`src/rtl/adder_test_ctrl.sv`:
```
// Drives pseudo-random operand pairs into a registered adder and checks each sum LAT cycles later.
// One vector per cycle while busy; no backpressure, abort stops issue on the next edge.
module adder_test_ctrl #(
  parameter int WL       = 8,
  parameter int LAT      = 1,
  parameter int NUM_VECT = 256
) (
  input  logic          clk_i,
  input  logic          rst_i,
  input  logic          start_i,
  input  logic          abort_i,
  output logic          add_en_o,
  output logic [WL-1:0] op_x_o,
  output logic [WL-1:0] op_y_o,
  input  logic [WL-1:0] add_result_i,
  output logic          busy_o,
  output logic          done_o,
  output logic          aborted_o,
  output logic [15:0]   err_cnt_o,
  output logic [15:0]   vect_cnt_o,
  output logic [15:0]   first_err_idx_o,
  output logic [WL-1:0] first_err_data_o,
  output logic          err_seen_o
);

  localparam logic [1:0] S_IDLE  = 2'd0;
  localparam logic [1:0] S_RUN   = 2'd1;
  localparam logic [1:0] S_DRAIN = 2'd2;
  localparam logic [1:0] S_DONE  = 2'd3;

  localparam logic [15:0]   SEED       = 16'hACE1;
  localparam logic [15:0]   LAST_CNT   = 16'(NUM_VECT);
  localparam int            DW         = (LAT > 1) ? $clog2(LAT) : 1;
  localparam logic [DW-1:0] DRAIN_LAST = DW'(LAT - 1);

  // Fibonacci LFSR, taps 16,14,13,11, feedback enters bit 0.
  function automatic logic [15:0] lfsr_step(input logic [15:0] v);
    return {v[14:0], v[15] ^ v[13] ^ v[12] ^ v[10]};
  endfunction

  logic [1:0]    state_q, state_d;
  logic [15:0]   lfsr_q, lfsr_d;
  logic          add_en_q, add_en_d;
  logic [WL-1:0] op_x_q, op_x_d;
  logic [WL-1:0] op_y_q, op_y_d;
  logic [15:0]   vect_cnt_q, vect_cnt_d;
  logic [DW-1:0] drain_q, drain_d;
  logic          aborted_q, aborted_d;
  logic [15:0]   err_cnt_q, err_cnt_d;
  logic [15:0]   first_err_idx_q, first_err_idx_d;
  logic [WL-1:0] first_err_data_q, first_err_data_d;
  logic          err_seen_q, err_seen_d;

  logic          issue;
  logic          run_clr;
  logic          flush;
  logic [15:0]   issue_src;
  logic          busy;

  logic          pipe_vld_q [LAT];
  logic [WL-1:0] pipe_exp_q [LAT];
  logic [15:0]   pipe_idx_q [LAT];
  logic [WL-1:0] sum_w;
  logic          cmp_vld;
  logic          cmp_fail;

  assign busy  = (state_q == S_RUN) || (state_q == S_DRAIN);
  assign sum_w = op_x_q + op_y_q;

  always_comb begin
    state_d    = state_q;
    lfsr_d     = lfsr_q;
    vect_cnt_d = vect_cnt_q;
    drain_d    = drain_q;
    aborted_d  = aborted_q;
    issue      = 1'b0;
    run_clr    = 1'b0;
    flush      = 1'b0;
    issue_src  = lfsr_q;
    case (state_q)
      S_IDLE: begin
        if (start_i) begin
          state_d   = S_RUN;
          run_clr   = 1'b1;
          aborted_d = 1'b0;
          issue     = 1'b1;
          issue_src = SEED;
        end
      end
      S_RUN: begin
        if (abort_i) begin
          state_d   = S_IDLE;
          flush     = 1'b1;
          aborted_d = 1'b1;
        end else if (vect_cnt_q == LAST_CNT) begin
          state_d = S_DRAIN;
          drain_d = '0;
        end else begin
          issue = 1'b1;
        end
      end
      S_DRAIN: begin
        if (abort_i) begin
          state_d   = S_IDLE;
          flush     = 1'b1;
          aborted_d = 1'b1;
        end else if (drain_q == DRAIN_LAST) begin
          state_d = S_DONE;
        end else begin
          drain_d = drain_q + DW'(1);
        end
      end
      S_DONE:  state_d = S_IDLE;
      default: state_d = S_IDLE;
    endcase

    // Operands are registered on the issue edge, so vect_cnt counts vectors already on the bus.
    if (issue) begin
      lfsr_d     = lfsr_step(issue_src);
      vect_cnt_d = run_clr ? 16'd1 : vect_cnt_q + 16'd1;
    end
    add_en_d = issue;
    op_x_d   = issue ? issue_src[WL-1:0]  : '0;
    op_y_d   = issue ? issue_src[15:16-WL] : '0;
  end

  assign cmp_vld  = pipe_vld_q[LAT-1] && busy && !abort_i;
  assign cmp_fail = cmp_vld && (add_result_i != pipe_exp_q[LAT-1]);

  always_comb begin
    err_cnt_d        = err_cnt_q;
    first_err_idx_d  = first_err_idx_q;
    first_err_data_d = first_err_data_q;
    err_seen_d       = err_seen_q;
    if (run_clr) begin
      err_cnt_d        = '0;
      first_err_idx_d  = '0;
      first_err_data_d = '0;
      err_seen_d       = 1'b0;
    end else if (cmp_fail) begin
      if (err_cnt_q != 16'hFFFF) begin
        err_cnt_d = err_cnt_q + 16'd1;
      end
      if (!err_seen_q) begin
        first_err_idx_d  = pipe_idx_q[LAT-1];
        first_err_data_d = add_result_i;
        err_seen_d       = 1'b1;
      end
    end
  end

  always_ff @(posedge clk_i) begin
    if (rst_i) begin
      state_q          <= S_IDLE;
      lfsr_q           <= SEED;
      add_en_q         <= 1'b0;
      op_x_q           <= '0;
      op_y_q           <= '0;
      vect_cnt_q       <= '0;
      drain_q          <= '0;
      aborted_q        <= 1'b0;
      err_cnt_q        <= '0;
      first_err_idx_q  <= '0;
      first_err_data_q <= '0;
      err_seen_q       <= 1'b0;
    end else begin
      state_q          <= state_d;
      lfsr_q           <= lfsr_d;
      add_en_q         <= add_en_d;
      op_x_q           <= op_x_d;
      op_y_q           <= op_y_d;
      vect_cnt_q       <= vect_cnt_d;
      drain_q          <= drain_d;
      aborted_q        <= aborted_d;
      err_cnt_q        <= err_cnt_d;
      first_err_idx_q  <= first_err_idx_d;
      first_err_data_q <= first_err_data_d;
      err_seen_q       <= err_seen_d;
    end
  end

  // Expected sums enter one edge after the operands leave, matching the adder's own register stage.
  always_ff @(posedge clk_i) begin
    if (rst_i || flush) begin
      for (int i = 0; i < LAT; i++) begin
        pipe_vld_q[i] <= 1'b0;
        pipe_exp_q[i] <= '0;
        pipe_idx_q[i] <= '0;
      end
    end else begin
      pipe_vld_q[0] <= add_en_q;
      pipe_exp_q[0] <= sum_w;
      pipe_idx_q[0] <= vect_cnt_q - 16'd1;
      for (int i = 1; i < LAT; i++) begin
        pipe_vld_q[i] <= pipe_vld_q[i-1];
        pipe_exp_q[i] <= pipe_exp_q[i-1];
        pipe_idx_q[i] <= pipe_idx_q[i-1];
      end
    end
  end

  assign add_en_o         = add_en_q;
  assign op_x_o           = op_x_q;
  assign op_y_o           = op_y_q;
  assign busy_o           = busy;
  assign done_o           = (state_q == S_DONE);
  assign aborted_o        = aborted_q;
  assign err_cnt_o        = err_cnt_q;
  assign vect_cnt_o       = vect_cnt_q;
  assign first_err_idx_o  = first_err_idx_q;
  assign first_err_data_o = first_err_data_q;
  assign err_seen_o       = err_seen_q;

endmodule

```
`config.mk`:
```
export PLATFORM = asap7
export DESIGN_NAME = adder_test_ctrl
export DESIGN_NICKNAME = d
export VERILOG_FILES = /design/src/rtl/adder_test_ctrl.sv
export SDC_FILE = /design/constraint.sdc
export NUM_CORES = 1
export LEC_CHECK = 0
export BUFFER_PORTS_ARGS = -buffer_cell BUFx2_ASAP7_75t_R
export CAP_MARGIN = 20
export CELL_PAD_IN_SITES_DETAIL_PLACEMENT = 1
export CELL_PAD_IN_SITES_GLOBAL_PLACEMENT = 1
export CORE_AREA = 2.5 2.5 18.6 14
export CORNER = WC
export CTS_BUF_LIST = BUFx2_ASAP7_75t_R
export CTS_CLUSTER_DIAMETER = 30
export DETAILED_ROUTE_END_ITERATION = 16
export DIE_AREA = 0 0 21.1 16.5
export PLACE_DENSITY = 0.82
export SYNTH_ARGS = -nofsm -noshare
export SYNTH_HDL_FRONTEND = slang
export SYNTH_SLANG_ARGS = --single-unit
```
`constraint.sdc`:
```
# times in ps, capacitances in fF
create_clock -name clk_i -period 620 [get_ports clk_i]
set_input_delay 62 -clock clk_i [delete_from_list [all_inputs] [get_ports clk_i]]
set_output_delay 62 -clock clk_i [all_outputs]
set_load 0.5 [all_outputs]
```
[Word level (Yosys, flattened, before mapping)]
Memories as Yosys holds them, arrays and structs flattened. A register that Yosys moved wholly into a read port is not among the register bits.
Cells that the tools add are included.
Cells by class
  $add $sub $neg: 5
  equal/unequal tests: 13
  mux-type cells: 33
  bitwise gates (word level): 5
  reduce and logical (&&, ||, !) cells: 20
Operator list (number)
  2-to-1 mux 16 bit: 4
  adder 16 x 1 -> 16 bit (second input constant): 2
  2-to-1 mux 1 bit: 19
  == test 16 x 9 -> 1 bit (second input constant): 1
  != test 16 bit (second input constant): 1
  OR reduction 16 bit: 1
  subtractor 16 x 1 -> 16 bit (second input constant): 1
  2-to-1 mux 2 bit: 5
  adder 8 bit: 1
  2-to-1 mux 8 bit: 1
  != test 8 bit: 1
  one-hot mux 2 bit (4 select lines): 1
  OR reduction 8 bit: 1
  != test 2 bit (second input constant): 3
  one-hot mux 1 bit (2 select lines): 3
  AND reduction 3 bit: 2
  OR reduction 2 bit: 3
  == test 2 bit (second input constant): 2
  != test 2 x 1 -> 1 bit (second input constant): 2
  AND reduction 2 bit: 2
  AND reduction 4 bit: 1
  nonzero test 2 bit: 2
  logical AND 1 bit: 3
  != test 3 x 2 -> 1 bit (second input constant): 1
  9 further kinds: 13
Storage, ports and cells
  register bits: 78
  memory bits (writable): 25
  input bits: 12
  output and inout bits: 77
  logic and storage cells: 90
  memories: 3
Memory list
  pipe_idx_q: depth 1, bits a word 16, rd ports 1, clocked after Yosys merged registers in 1, write ports 1, RTL line 62  | logic [15:0] pipe_idx_q [LAT];
  pipe_exp_q: depth 1, bits a word 8, rd ports 1, clocked after Yosys merged registers in 0, write ports 1, RTL line 61  | logic [WL-1:0] pipe_exp_q [LAT];
  pipe_vld_q: depth 1, bits a word 1, rd ports 1, clocked after Yosys merged registers in 0, write ports 1, RTL line 60  | logic pipe_vld_q [LAT];

[Depth between registers and ports, before layout]
Gate-level depths: netlist of run 1.
  depth after elaboration: 7
  gate-level depth with buffers: 9
  mapped depth without buffers: 7

[Worst setup path after synthesis of run 1]
No wires, ideal clock.
  path kind: reg-to-reg
  start: reg err_cnt_q[3], in the netlist err_cnt_o[3]
  end: reg err_cnt_q[10], in the netlist err_cnt_o[10]
  setup time: 30.0 ps
  data arrival time: 433.6 ps
  data required time: 590.0 ps
  path slack: 156.4 ps
  stages on the path, launching flop included: 8
  path buffers: 2
  clock period less this slack: 463.6 ps
  cells stage by stage: DFFHQNx1 -> OR5x1 -> BUFx6f -> NOR3x2 -> AOI221x1 -> BUFx3 -> NAND2x1 -> AND4x1
On the way
  longest elaborated chain between the ends: 2
  elaborated cells between the ends (all ways): 3
  classes of those cells: add/sub (1); eq/ne (1); reduce/logical (1)
RTL lines
  from (decl): RTL line 49  | logic [15:0] err_cnt_q, err_cnt_d;
  from (signal assigned): RTL line 175  | err_cnt_q <= err_cnt_d;
  parallel branches: the longest is 2 deep, another holds adder 16 x 1 -> 16 bit
Parallel ways; which one is timed is not known.
A chain may end at the register's enable or synchronous reset.

[Worst setup path in the final report of run 1]
  start: reg vect_cnt_q[12], in the netlist vect_cnt_o[12]
  end: reg op_y_q[3], in the netlist op_y_o[3]
On the way
  longest elaborated chain between the ends: 6
RTL lines
  from (decl): RTL line 46  | logic [15:0] vect_cnt_q, vect_cnt_d;
  from (signal assigned): RTL line 172  | vect_cnt_q <= vect_cnt_d;
  == test 16 x 9 -> 1 bit: RTL line 95  | end else if (vect_cnt_q == LAST_CNT) begin
  2-to-1 mux 1 bit: RTL line 95
  2-to-1 mux 1 bit: RTL line 91  | if (abort_i) begin
  one-hot mux 1 bit (2 select lines): RTL line 80  | case (state_q)
  inverter 1 bit (no source line)
  OR reduction 2 bit (no source line)
  to (signal assigned): RTL line 171  | op_y_q <= op_y_d;
  to (decl): RTL line 45  | logic [WL-1:0] op_y_q, op_y_d;
Every way passes these cells.

==> results of run 1 <==
-- Yosys cell counts, types with 2 or more instances --
master / number / area, sq um
AND5x1: 5 / 0.583
OR5x1: 7 / 0.816
OR3x1: 16 / 1.40
INVx1: 89 / 3.89
AO22x1: 2 / 0.262
OR4x1: 5 / 0.510
OR2x2: 15 / 1.31
AND2x2: 32 / 2.80
OR4x2: 2 / 0.233
AO211x2: 3 / 0.700
NAND3x1: 2 / 0.321
NAND2x1: 31 / 2.71
AOI22x1: 2 / 0.292
AOI21x1: 23 / 2.68
AO21x1: 30 / 2.62
XOR2x2: 14 / 2.25
BUFx3: 7 / 0.612
OAI21x1: 14 / 1.63
AND3x1: 23 / 2.01
MAJx2: 3 / 0.394
OA211x2: 38 / 4.43
BUFx2: 57 / 4.16
AND4x1: 6 / 0.612
XNOR2x2: 21 / 3.37
OA21x2: 20 / 2.04
OA221x2: 3 / 0.700
NOR2x1: 20 / 1.75
DFFHQNx1: 118 / 34.4
AND4x2: 2 / 0.233
BUFx6f: 4 / 0.583
AOI211x1: 3 / 0.525
AO221x1: 3 / 0.437
-- cell type report --
cell class	count	area (sq um)
clock buffer	17	1.24
clock inverter	15	1.30
fill	1182	86.6
inverter	89	3.89
multi-input combinational	356	39.8
sequential	118	34.4
tap	82	2.39
timing repair buffer	106	7.87
-- flip-flops by register name, summed over array words and instances (netlist names), 2 cells and up --
name	flops
err_cnt_o	16
first_err_data_o	8
first_err_idx_o	16
lfsr_q	16
op_x_o	8
op_y_o	8
pipe_exp_q	8
pipe_idx_q	16
state_q	2
vect_cnt_o	16
-- report_power, final --
group | switching [mW] | total [mW] | internal (mW) | leakage, nW
logic | 0.0217 | 0.0465 | 0.0239 | 835
clock network | 0.0737 | 0.106 | 0.0318 | 36.9
registers | 0.00675 | 0.194 | 0.187 | 316
total | 0.102 | 0.346 | 0.243 | 1190
-- metal layers --
metal / GRT usage / routed length, um / vias to the layer above
M5: 0.0140 / 52 / 0
M2: 0.143 / 753 / 3018
M1: - / - / 2188
M3: 0.113 / 797 / 257
M7: 0 / 0 / -
M6: 0 / 0 / 0
M4: 0.0298 / 184 / 55
-- timing repair --
action                                  CTS  global route
endpoints found under the setup margin    0             0
hold buffers                              2             2
hold endpoints to repair                 10             3
gates resized for setup                   0             0
-- logic make-up after synthesis --
| kind of cell | count (synthesis) |
|---|---|
| xor+xnor | 35 |
| simple gates | 171 |
| buf+inv | 158 |
| fa+ha+maj | 4 |
| flops | 118 |
| compound gates | 146 |
-- worst paths after layout --
check	start	end	cells after the start
worst max-delay path	vect_cnt_o[12]	op_y_o[3]	5
worst min register to register	lfsr_q[1]	op_x_o[1]	1
worst max register to register	vect_cnt_o[12]	op_y_o[3]	5
worst min-delay path	add_result_i[3]	first_err_data_o[3]	3
-- worst reg2reg max path, stage by stage (launching register included) --
cell,delay (ps)
DFFHQNx1,127
AND5x1,93
AND3x1,69
AO21x1,95
AO21x1,122
AOI21x1,40
==> flow_metrics.tcl, run 1 <==
set metrics [dict create \
    status "complete, no violations" \
    design.die.area_sq_um 348 \
    whs_ps 16.3 \
    crit_family "compound AO/OA/AOI/OAI gates" \
    fin_skew_ps 11.8 \
    synth-main-ff-cell "DFFHQNx1" \
    cts_buffers 17 \
    wl_per_cell_um 2.28 \
    finish.instance_area_sq_um 90.9 \
    finalCriticalPeriod_ps 554 \
    clkTransAtPathRegs_ps 57 \
    dr.pass1.iters 4 \
    power.density_nw_per_um2 3810 \
    critPathMaxStageDelay_ps 127 \
    synth_compound_area_frac 0.206 \
    drive_gt1_frac 0.427 \
    synthSimpleGateAreaFrac 0.195 \
    path_class "reg -> reg" \
    placedCellCount 747 \
    arrival_ps 671 \
    mostFrequentLayoutCells "BUFx2 (121), DFFHQNx1 (118), INVx1 (89)" \
    clk_latency_ps 126 \
    grt-ovfl-total 0 \
    start_util 0.471 \
    syn_area_sq_um 83.6 \
    viasPerCell 7.05 \
    ir_drop_uv 1570 \
    final-setup-viol-count 0 \
    place_area_sq_um 88.1 \
    synthArstFlopShare 0 \
    setup_tns_ps 0 \
    end_kind "register" \
    grt_pass1_vias 5205 \
    p_total_mw 0.346 \
    route.detailed.drc 0 \
    grt_max_degree 37 \
    crit_buf_inv 0 \
    cts_buffer_depth 2 \
    rsz0062_at_grt "false" \
    cts_tree "built" \
    worstSetupStartpointType "register" \
    synth_comb_area_leader "compound AO/OA/AOI/OAI gates" \
    cp_slowest_cell "DFFHQNx1" \
    layout_commonest_cell "BUFx2" \
    hpwl_mm 1.42 \
    grt_pass1_wl_mm 2.75 \
    n_antenna_cell 0 \
    synth_fa_ha_area_frac 0.00715 \
    avgSynthCellArea_sq_um 0.132 \
    reg2reg_setup_slack_ps 66 \
    die_h_um 16.5 \
    worstPathRequired_ps 738 \
    fp-row-count 41 \
    synth_cells 632 \
    drt_iter0_markers 169 \
    final_antenna_net_count 0 \
    htree_levels 4 \
    crit_fanout 11 \
    clock_sinks 118 \
    die_x_um 21.1 \
    routed_wl_mm 1.79 \
    track_usage 0.0614 \
    synth_cell_types 44 \
    tightestPinTransition_ps 249 \
    maxSlewViolCount 0 \
    root_buffer "BUFx2" \
    ioPinCount 89 \
    finalNetCount 701 \
    post-route-util 0.512 \
    maxSlewHeadroom 0.223 \
    fmaxAchievable_mhz 1810 \
    hold_violations 0 \
    ys_seq_area_frac 0.412 \
    hp-class "in -> reg" \
    post-place-ws_ps 90.5 \
    yosysWarnings 1 \
    crit_top_cell "AO21x1" \
    fp.coreArea_sq_um 178 \
    synth.net_count 645 \
    ys_ff_latch 118 \
    io_buffer_count 88 \
    fin_ws_ps 66.3 \
    synth_xor_xnor_area_share 0.0672 \
    finalCritPeriodShare 0.893 \
    path_cells "AND5x1 -> AND3x1 -> AO21x1 -> AO21x1 -> AOI21x1" \
    gp_congestion 0.530 \
    max_cap_violations 0 \
    leakagePower_nw 1190 \
    num_vias 5518 \
    area_growth_pct 8.78 \
    fin_cells 783 \
    post-cts-setup-buffers 0 \
]
(Power assumes the default switching activity.)
==> inputs of run 2 (changes only) <==
--- a/config.mk
+++ b/config.mk
@@ -16,6 +16,7 @@
 export DETAILED_ROUTE_END_ITERATION = 16
 export DIE_AREA = 0 0 21.1 16.5
 export PLACE_DENSITY = 0.82
+export REMOVE_ABC_BUFFERS = 1
 export SYNTH_ARGS = -nofsm -noshare
 export SYNTH_HDL_FRONTEND = slang
 export SYNTH_SLANG_ARGS = --single-unit
==> constraint.sdc (replaced) <==
# times in ps, capacitances in fF
create_clock -name clk_i -period 580 [get_ports clk_i]
set_input_delay 58 -clock clk_i [delete_from_list [all_inputs] [get_ports clk_i]]
set_output_delay 58 -clock clk_i [all_outputs]
set_load 0.5 [all_outputs]
==> run 2 against run 1 <==
Clock-buffer cell count rose by 4. Via count rose by 0.18%. Final cell count stayed put. Sequential power increased by 7%. Worst setup slack worse by 19 ps. Fmax up 3.9%. First-iteration DRC count shrank 22%. Register-to-register slack got worse by 19 ps. Largest cell class unchanged.
==> flow_metrics.tcl, run 2 (synthesis results as in run 1) <==
set metrics [dict create \
    status "complete, no violations" \
    fp-row-count 41 \
    tightestPinTransition_ps 250 \
    p_comb_frac 0.138 \
    maxSlewHeadroom 0.218 \
    fin_skew_ps 10.9 \
    fmaxAchievable_mhz 1880 \
    p_total_mw 0.360 \
    fin_ws_ps 47.3 \
    path_cells "AND5x1 -> AND3x1 -> AO21x1 -> AO21x1 -> AOI21x1" \
    drt_iter0_markers 131 \
    multiInputGateArea_sq_um 39.8 \
    sw_frac_of_total 0.279 \
    root_buffer "BUFx2" \
    finalCriticalPeriod_ps 533 \
    n_antenna_cell 0 \
    rsz0062_at_grt "false" \
    final-setup-viol-count 0 \
    post-place-ws_ps 62.7 \
    fp.coreArea_sq_um 178 \
    hold_depth 3 \
    area_growth_pct 8.39 \
    leakagePower_nw 1180 \
    end_kind "register" \
    clock_sinks 118 \
    cp_slowest_cell "AO21x1" \
    htree_levels 4 \
    cts_buffers 17 \
    die_h_um 16.5 \
    crit_buf_inv 0 \
    viasPerCell 7.06 \
    grt_pass1_vias 5238 \
    critPathMaxStageDelay_ps 120 \
    whs_ps 15.9 \
    setup_tns_ps 0 \
    dr.pass1.iters 4 \
    wl_per_cell_um 2.24 \
    power.density_nw_per_um2 3980 \
    path_class "reg -> reg" \
    finalNetCount 701 \
    fin_cells 783 \
    io_buffer_count 88 \
    regArea_sq_um 34.4 \
    routed_wl_mm 1.75 \
    worstPathRequired_ps 697 \
    p_clk_frac 0.286 \
    die_x_um 21.1 \
    cp_num_cells 5 \
    worstSetupStartpointType "register" \
    crit_family "compound AO/OA/AOI/OAI gates" \
    rr_worst_depth 5 \
    final_antenna_net_count 0 \
    crit_top_cell "AO21x1" \
    mostFrequentLayoutCells "BUFx2 (125), DFFHQNx1 (118), INVx1 (89)" \
    layout_commonest_cell "BUFx2" \
    route.detailed.drc 0 \
    cts_resized 0 \
    drive_gt1_frac 0.427 \
    design.die.area_sq_um 348 \
    finalCritPeriodShare 0.919 \
    cts_buffer_depth 2 \
    fillCellCount 1208 \
    switchingPower_mw 0.100 \
    grt-ovfl-total 0 \
    num_vias 5528 \
    ioPinCount 89 \
    cts_tree "built" \
    clkTransAtPathRegs_ps 48 \
    cellInternalPower_mw 0.259 \
    maxSlewViolCount 0 \
    hold_violations 0 \
    track_usage 0.0608 \
    placedCellCount 746 \
    ir_drop_uv 1890 \
    p_seq_frac 0.576 \
    crit_fanout 12 \
    grt_pass1_wl_mm 2.72 \
    gp_congestion 0.542 \
    start_util 0.471 \
    arrival_ps 650 \
    max_cap_violations 0 \
    grt_max_degree 44 \
    clk_latency_ps 126 \
    hpwl_mm 1.38 \
    hp-class "in -> reg" \
]
## run 2: final cells by class
| cell class | instances | share of cell area |
|---|---|---|
| multi-input combinational | 356 | 0.439 |
| clock buffer | 21 | 0.0169 |
| clock inverter | 11 | 0.00821 |
| tap | 82 | 0.0264 |
| sequential | 118 | 0.380 |
| inverter | 89 | 0.0430 |
| timing repair buffer | 106 | 0.0863 |
## run 2: through the flow
stage | instance area [sq um] | utilization
2_1_floorplan | 78.1 | -
3_3_place_gp | 87.9 | 0.495
3_5_place_dp | 87.9 | 0.495
4_1_cts | 90.6 | 0.510
5_1_grt | 90.6 | 0.510
6_report | 90.6 | 0.510
## run 2: layer usage
layer,share of wire,up-vias,routed length (um),global-route usage
M2,0.43,3014,748,0.141
M3,0.44,264,771,0.111
M4,0.092,62,162,0.0247
M5,0.040,0,71,0.0202
M7,0,-,0,0
M1,-,2188,-,-
M6,0,0,0,0
## run 2: tightest hold or removal path, cell delays in order
cell	delay, ps
BUFx2	22
OR2x2	27
OA211x2	32
## run 2: worst paths after layout
kind,start,slack [ps],end
hold reg to reg,err_cnt_o[15],79,err_cnt_o[15]
setup / recovery,vect_cnt_o[13],47,op_x_o[6]
setup reg to reg,vect_cnt_o[13],47,op_x_o[6]
hold / removal,add_result_i[0],16,first_err_data_o[0]
## run 2: timing repair
item,4_1_cts,5_1_grt
setup buffers,0,0
hold endpoints to repair,11,0
hold buffers,5,0
## run 2: power by group through the flow
stage	Combinational, mW	Clock (mW)	Sequential (mW)
6_report	0.0498	0.103	0.207
5_1_grt	0.0524	0.111	0.208
4_1_cts	0.0502	0.104	0.207
3_5_place_dp	0.0496	0	0.216
3_3_place_gp	0.0487	0	0.215
2_1_floorplan	0.0386	0	0.214
==> inputs of run 3 (changes only) <==
--- a/config.mk
+++ b/config.mk
@@ -5,17 +5,18 @@
 export SDC_FILE = /design/constraint.sdc
 export NUM_CORES = 1
 export LEC_CHECK = 0
+export ABC_AREA = 1
 export BUFFER_PORTS_ARGS = -buffer_cell BUFx2_ASAP7_75t_R
 export CAP_MARGIN = 20
 export CELL_PAD_IN_SITES_DETAIL_PLACEMENT = 1
 export CELL_PAD_IN_SITES_GLOBAL_PLACEMENT = 1
-export CORE_AREA = 2.5 2.5 18.6 14
+export CORE_AREA = 2.5 2.5 19.7 14.8
 export CORNER = WC
 export CTS_BUF_LIST = BUFx2_ASAP7_75t_R
 export CTS_CLUSTER_DIAMETER = 30
 export DETAILED_ROUTE_END_ITERATION = 16
-export DIE_AREA = 0 0 21.1 16.5
-export PLACE_DENSITY = 0.82
+export DIE_AREA = 0 0 22.2 17.3
+export PLACE_DENSITY = 0.83
 export REMOVE_ABC_BUFFERS = 1
 export SYNTH_ARGS = -nofsm -noshare
 export SYNTH_HDL_FRONTEND = slang
==> run 3 against run 2 <==
Total power grew 8.7%. Flip-flop and latch count is the same. Critical path type unchanged. Sequential power is essentially flat. Hold slack lost 0.54 ps. Synthesized cell count grew 22%. Register-to-register slack gained 31 ps. First-iteration DRC count shrank 6.9%. Clock power grew 26%. Clock skew grew 3.0 ps. Design area grew 22%. Synthesized area grew 16%.
==> flow_metrics.tcl, run 3 <==
set metrics [dict create \
    post-cts-setup-buffers 0 \
    track_usage 0.0664 \
    netlist_top_cells_count "INVx1 (136), DFFHQNx1 (118), AOI21x1 (74)" \
    finalNetCount 889 \
    synthArstFlopShare 0 \
    synthTopCellsByArea "DFFHQNx1 (35%), NAND3x1 (9.9%), AOI21x1 (8.9%), NOR2x1 (6.2%), INVx1 (6.1%)" \
    die_x_um 22.2 \
    cts-hold-fix-buffers 23 \
    rr_worst_depth 7 \
    max_cap_violations 0 \
    fp-row-count 44 \
    design.die.area_sq_um 384 \
    syn_area_sq_um 97.3 \
    synth.most_common_cell "INVx1" \
    grt_pass1_wl_mm 3.29 \
    reg2reg_setup_slack_ps 78 \
    wl_per_cell_um 2.13 \
    cts_buffers 17 \
    synth_cells 771 \
    num_vias 6464 \
    reg2reg_to "lfsr_q[12]" \
    grt-ovfl-total 0 \
    cp_num_cells 7 \
    power.density_nw_per_um2 3560 \
    finish.instance_area_sq_um 110 \
    finalCritPeriodShare 0.866 \
    root_buffer "BUFx2" \
    gp_congestion 0.536 \
    yosysWarnings 1 \
    dr.pass1.iters 4 \
    area_growth_pct 13.2 \
    start_util 0.479 \
    dr_wl_m3_um 988 \
    crit_end "lfsr_q[12]" \
    r2r_start "vect_cnt_o[4]" \
    post-route-util 0.542 \
    status "complete, no violations" \
    critPathLaunch "vect_cnt_o[4]" \
    routed_wl_mm 2.08 \
    rsz0062_at_grt "false" \
    path_cells "NAND2x2 -> NOR3x2 -> NAND2x2 -> OAI21x1 -> NAND2x2 -> NAND2x2 -> OAI21x1" \
    io_buffer_count 88 \
    crit_family "simple AND/OR/NAND/NOR gates" \
    ioPinCount 89 \
    final-setup-viol-count 0 \
    ir_drop_uv 1230 \
    layout_commonest_cell "BUFx2" \
    viasPerCell 6.62 \
    m2_length_um 853 \
    critPathMaxStageDelay_ps 133 \
    clkTransAtPathRegs_ps 67 \
    avgSynthCellArea_sq_um 0.126 \
    finalCriticalPeriod_ps 502 \
    fp.coreArea_sq_um 203 \
    worstSetupStartpointType "register" \
    htree_levels 4 \
    synthDominantCellAreaShare 0.354 \
    clock_sinks 118 \
    die_h_um 17.3 \
    hp-class "in -> reg" \
    tightestPinTransition_ps 211 \
    drive_gt1_frac 0.289 \
    n_antenna_cell 0 \
    crit_fanout 14 \
    place_area_sq_um 104 \
    clk_latency_ps 131 \
    route.detailed.drc 0 \
    worstPathRequired_ps 684 \
    synth_cell_types 29 \
    cts_tree "built" \
    end_kind "register" \
    hpwl_mm 1.64 \
    synth-main-ff-cell "DFFHQNx1" \
    ys_seq_area_frac 0.354 \
    path_class "reg -> reg" \
    grt_pass1_vias 6376 \
    cp_slowest_cell "DFFHQNx1" \
    arrival_ps 606 \
    final_antenna_net_count 0 \
    drt_iter0_markers 122 \
    synth_top_cell_by_area "DFFHQNx1" \
    ys_ff_latch 118 \
    leakagePower_nw 1300 \
    mostFrequentLayoutCells "BUFx2 (137), INVx1 (135), DFFHQNx1 (117)" \
    crit_buf_inv 0 \
    crit_top_cell "NAND2x2" \
    setup_tns_ps 0 \
    grt_max_degree 32 \
    maxSlewViolCount 0 \
    route.m4.wl_um 180 \
    maxSlewHeadroom 0.342 \
    fmaxAchievable_mhz 1990 \
    cts_buffer_depth 2 \
    hold_violations 0 \
    fin_skew_ps 13.9 \
    cts_resized 0 \
]
==> run 3: worst min-delay path, stage by stage <==
cell    delay [ps]
BUFx2           23
BUFx2           28
OR3x1           43
AND4x1          27
==> run 3: through the flow <==
stage | cells | setup slack (ps) | hold WS, ps | total power, mW
floorplan | 730 | -337 | 49.3 | 0.256
global placement | 921 | 107 | 74.9 | 0.267
detailed placement | 921 | 93.2 | 75.7 | 0.268
CTS | 976 | 76.9 | 6.15 | 0.394
global route | 977 | 58.9 | 0.870 | 0.405
finish | 977 | 78.0 | 15.3 | 0.392
==> run 3: how the worst min path moves through the flow <==
stage	from	to	slack, ps	cells after the start
global placement	lfsr_q[0]	lfsr_q[0]	75	1
global route	start_i	state_q[1]	0.9	4
detailed placement	lfsr_q[0]	lfsr_q[0]	76	1
floorplan	rst_i	vect_cnt_o[1]	49	1
CTS	abort_i	state_q[0]	6	5
finish	start_i	state_q[1]	15	4
==> run 3: area by class of cell <==
type                            instances  area [sq um]
Clock buffer                           17          1.24
Sequential cell                       118          34.4
Inverter                              140          6.21
Multi-Input combinational cell        472          53.3
Timing Repair Buffer                  127          9.48
Clock inverter                         15          2.87
Fill cell                            1438          93.2
Tap cell                               88          2.57
==> run 3: metal layers <==
layer / part of all wire / vias up / GRT usage
M1: - / 2622 / -
M2: 0.41 / 3529 / 0.149
M3: 0.47 / 249 / 0.129
M4: 0.086 / 64 / 0.0275
M5: 0.028 / 0 / 0.0158
M6: 0 / 0 / 0
M7: 0 / - / 0
==> run 3: where the power goes <==
group	switching, mW	internal [mW]
Combinational	0.0337	0.0224
Clock	0.0905	0.0396
Sequential	0.00511	0.199
Total	0.129	0.261
==> run 3: kinds of logic (layout without fill, tap and decap cells) <==
| logic type | count (synthesis) | after routing | synth area share |
|---|---|---|---|
| XOR/XNOR | 28 | 28 | 0.0461 |
| adder cells (fa/ha/maj) | 2 | 2 | 0.00345 |
| AND/OR/NAND/NOR | 265 | 265 | 0.303 |
| buffers and inverters | 181 | 299 | 0.0984 |
| AO/OA/AOI/OAI | 177 | 177 | 0.195 |
| flip-flops | 118 | 118 | 0.354 |
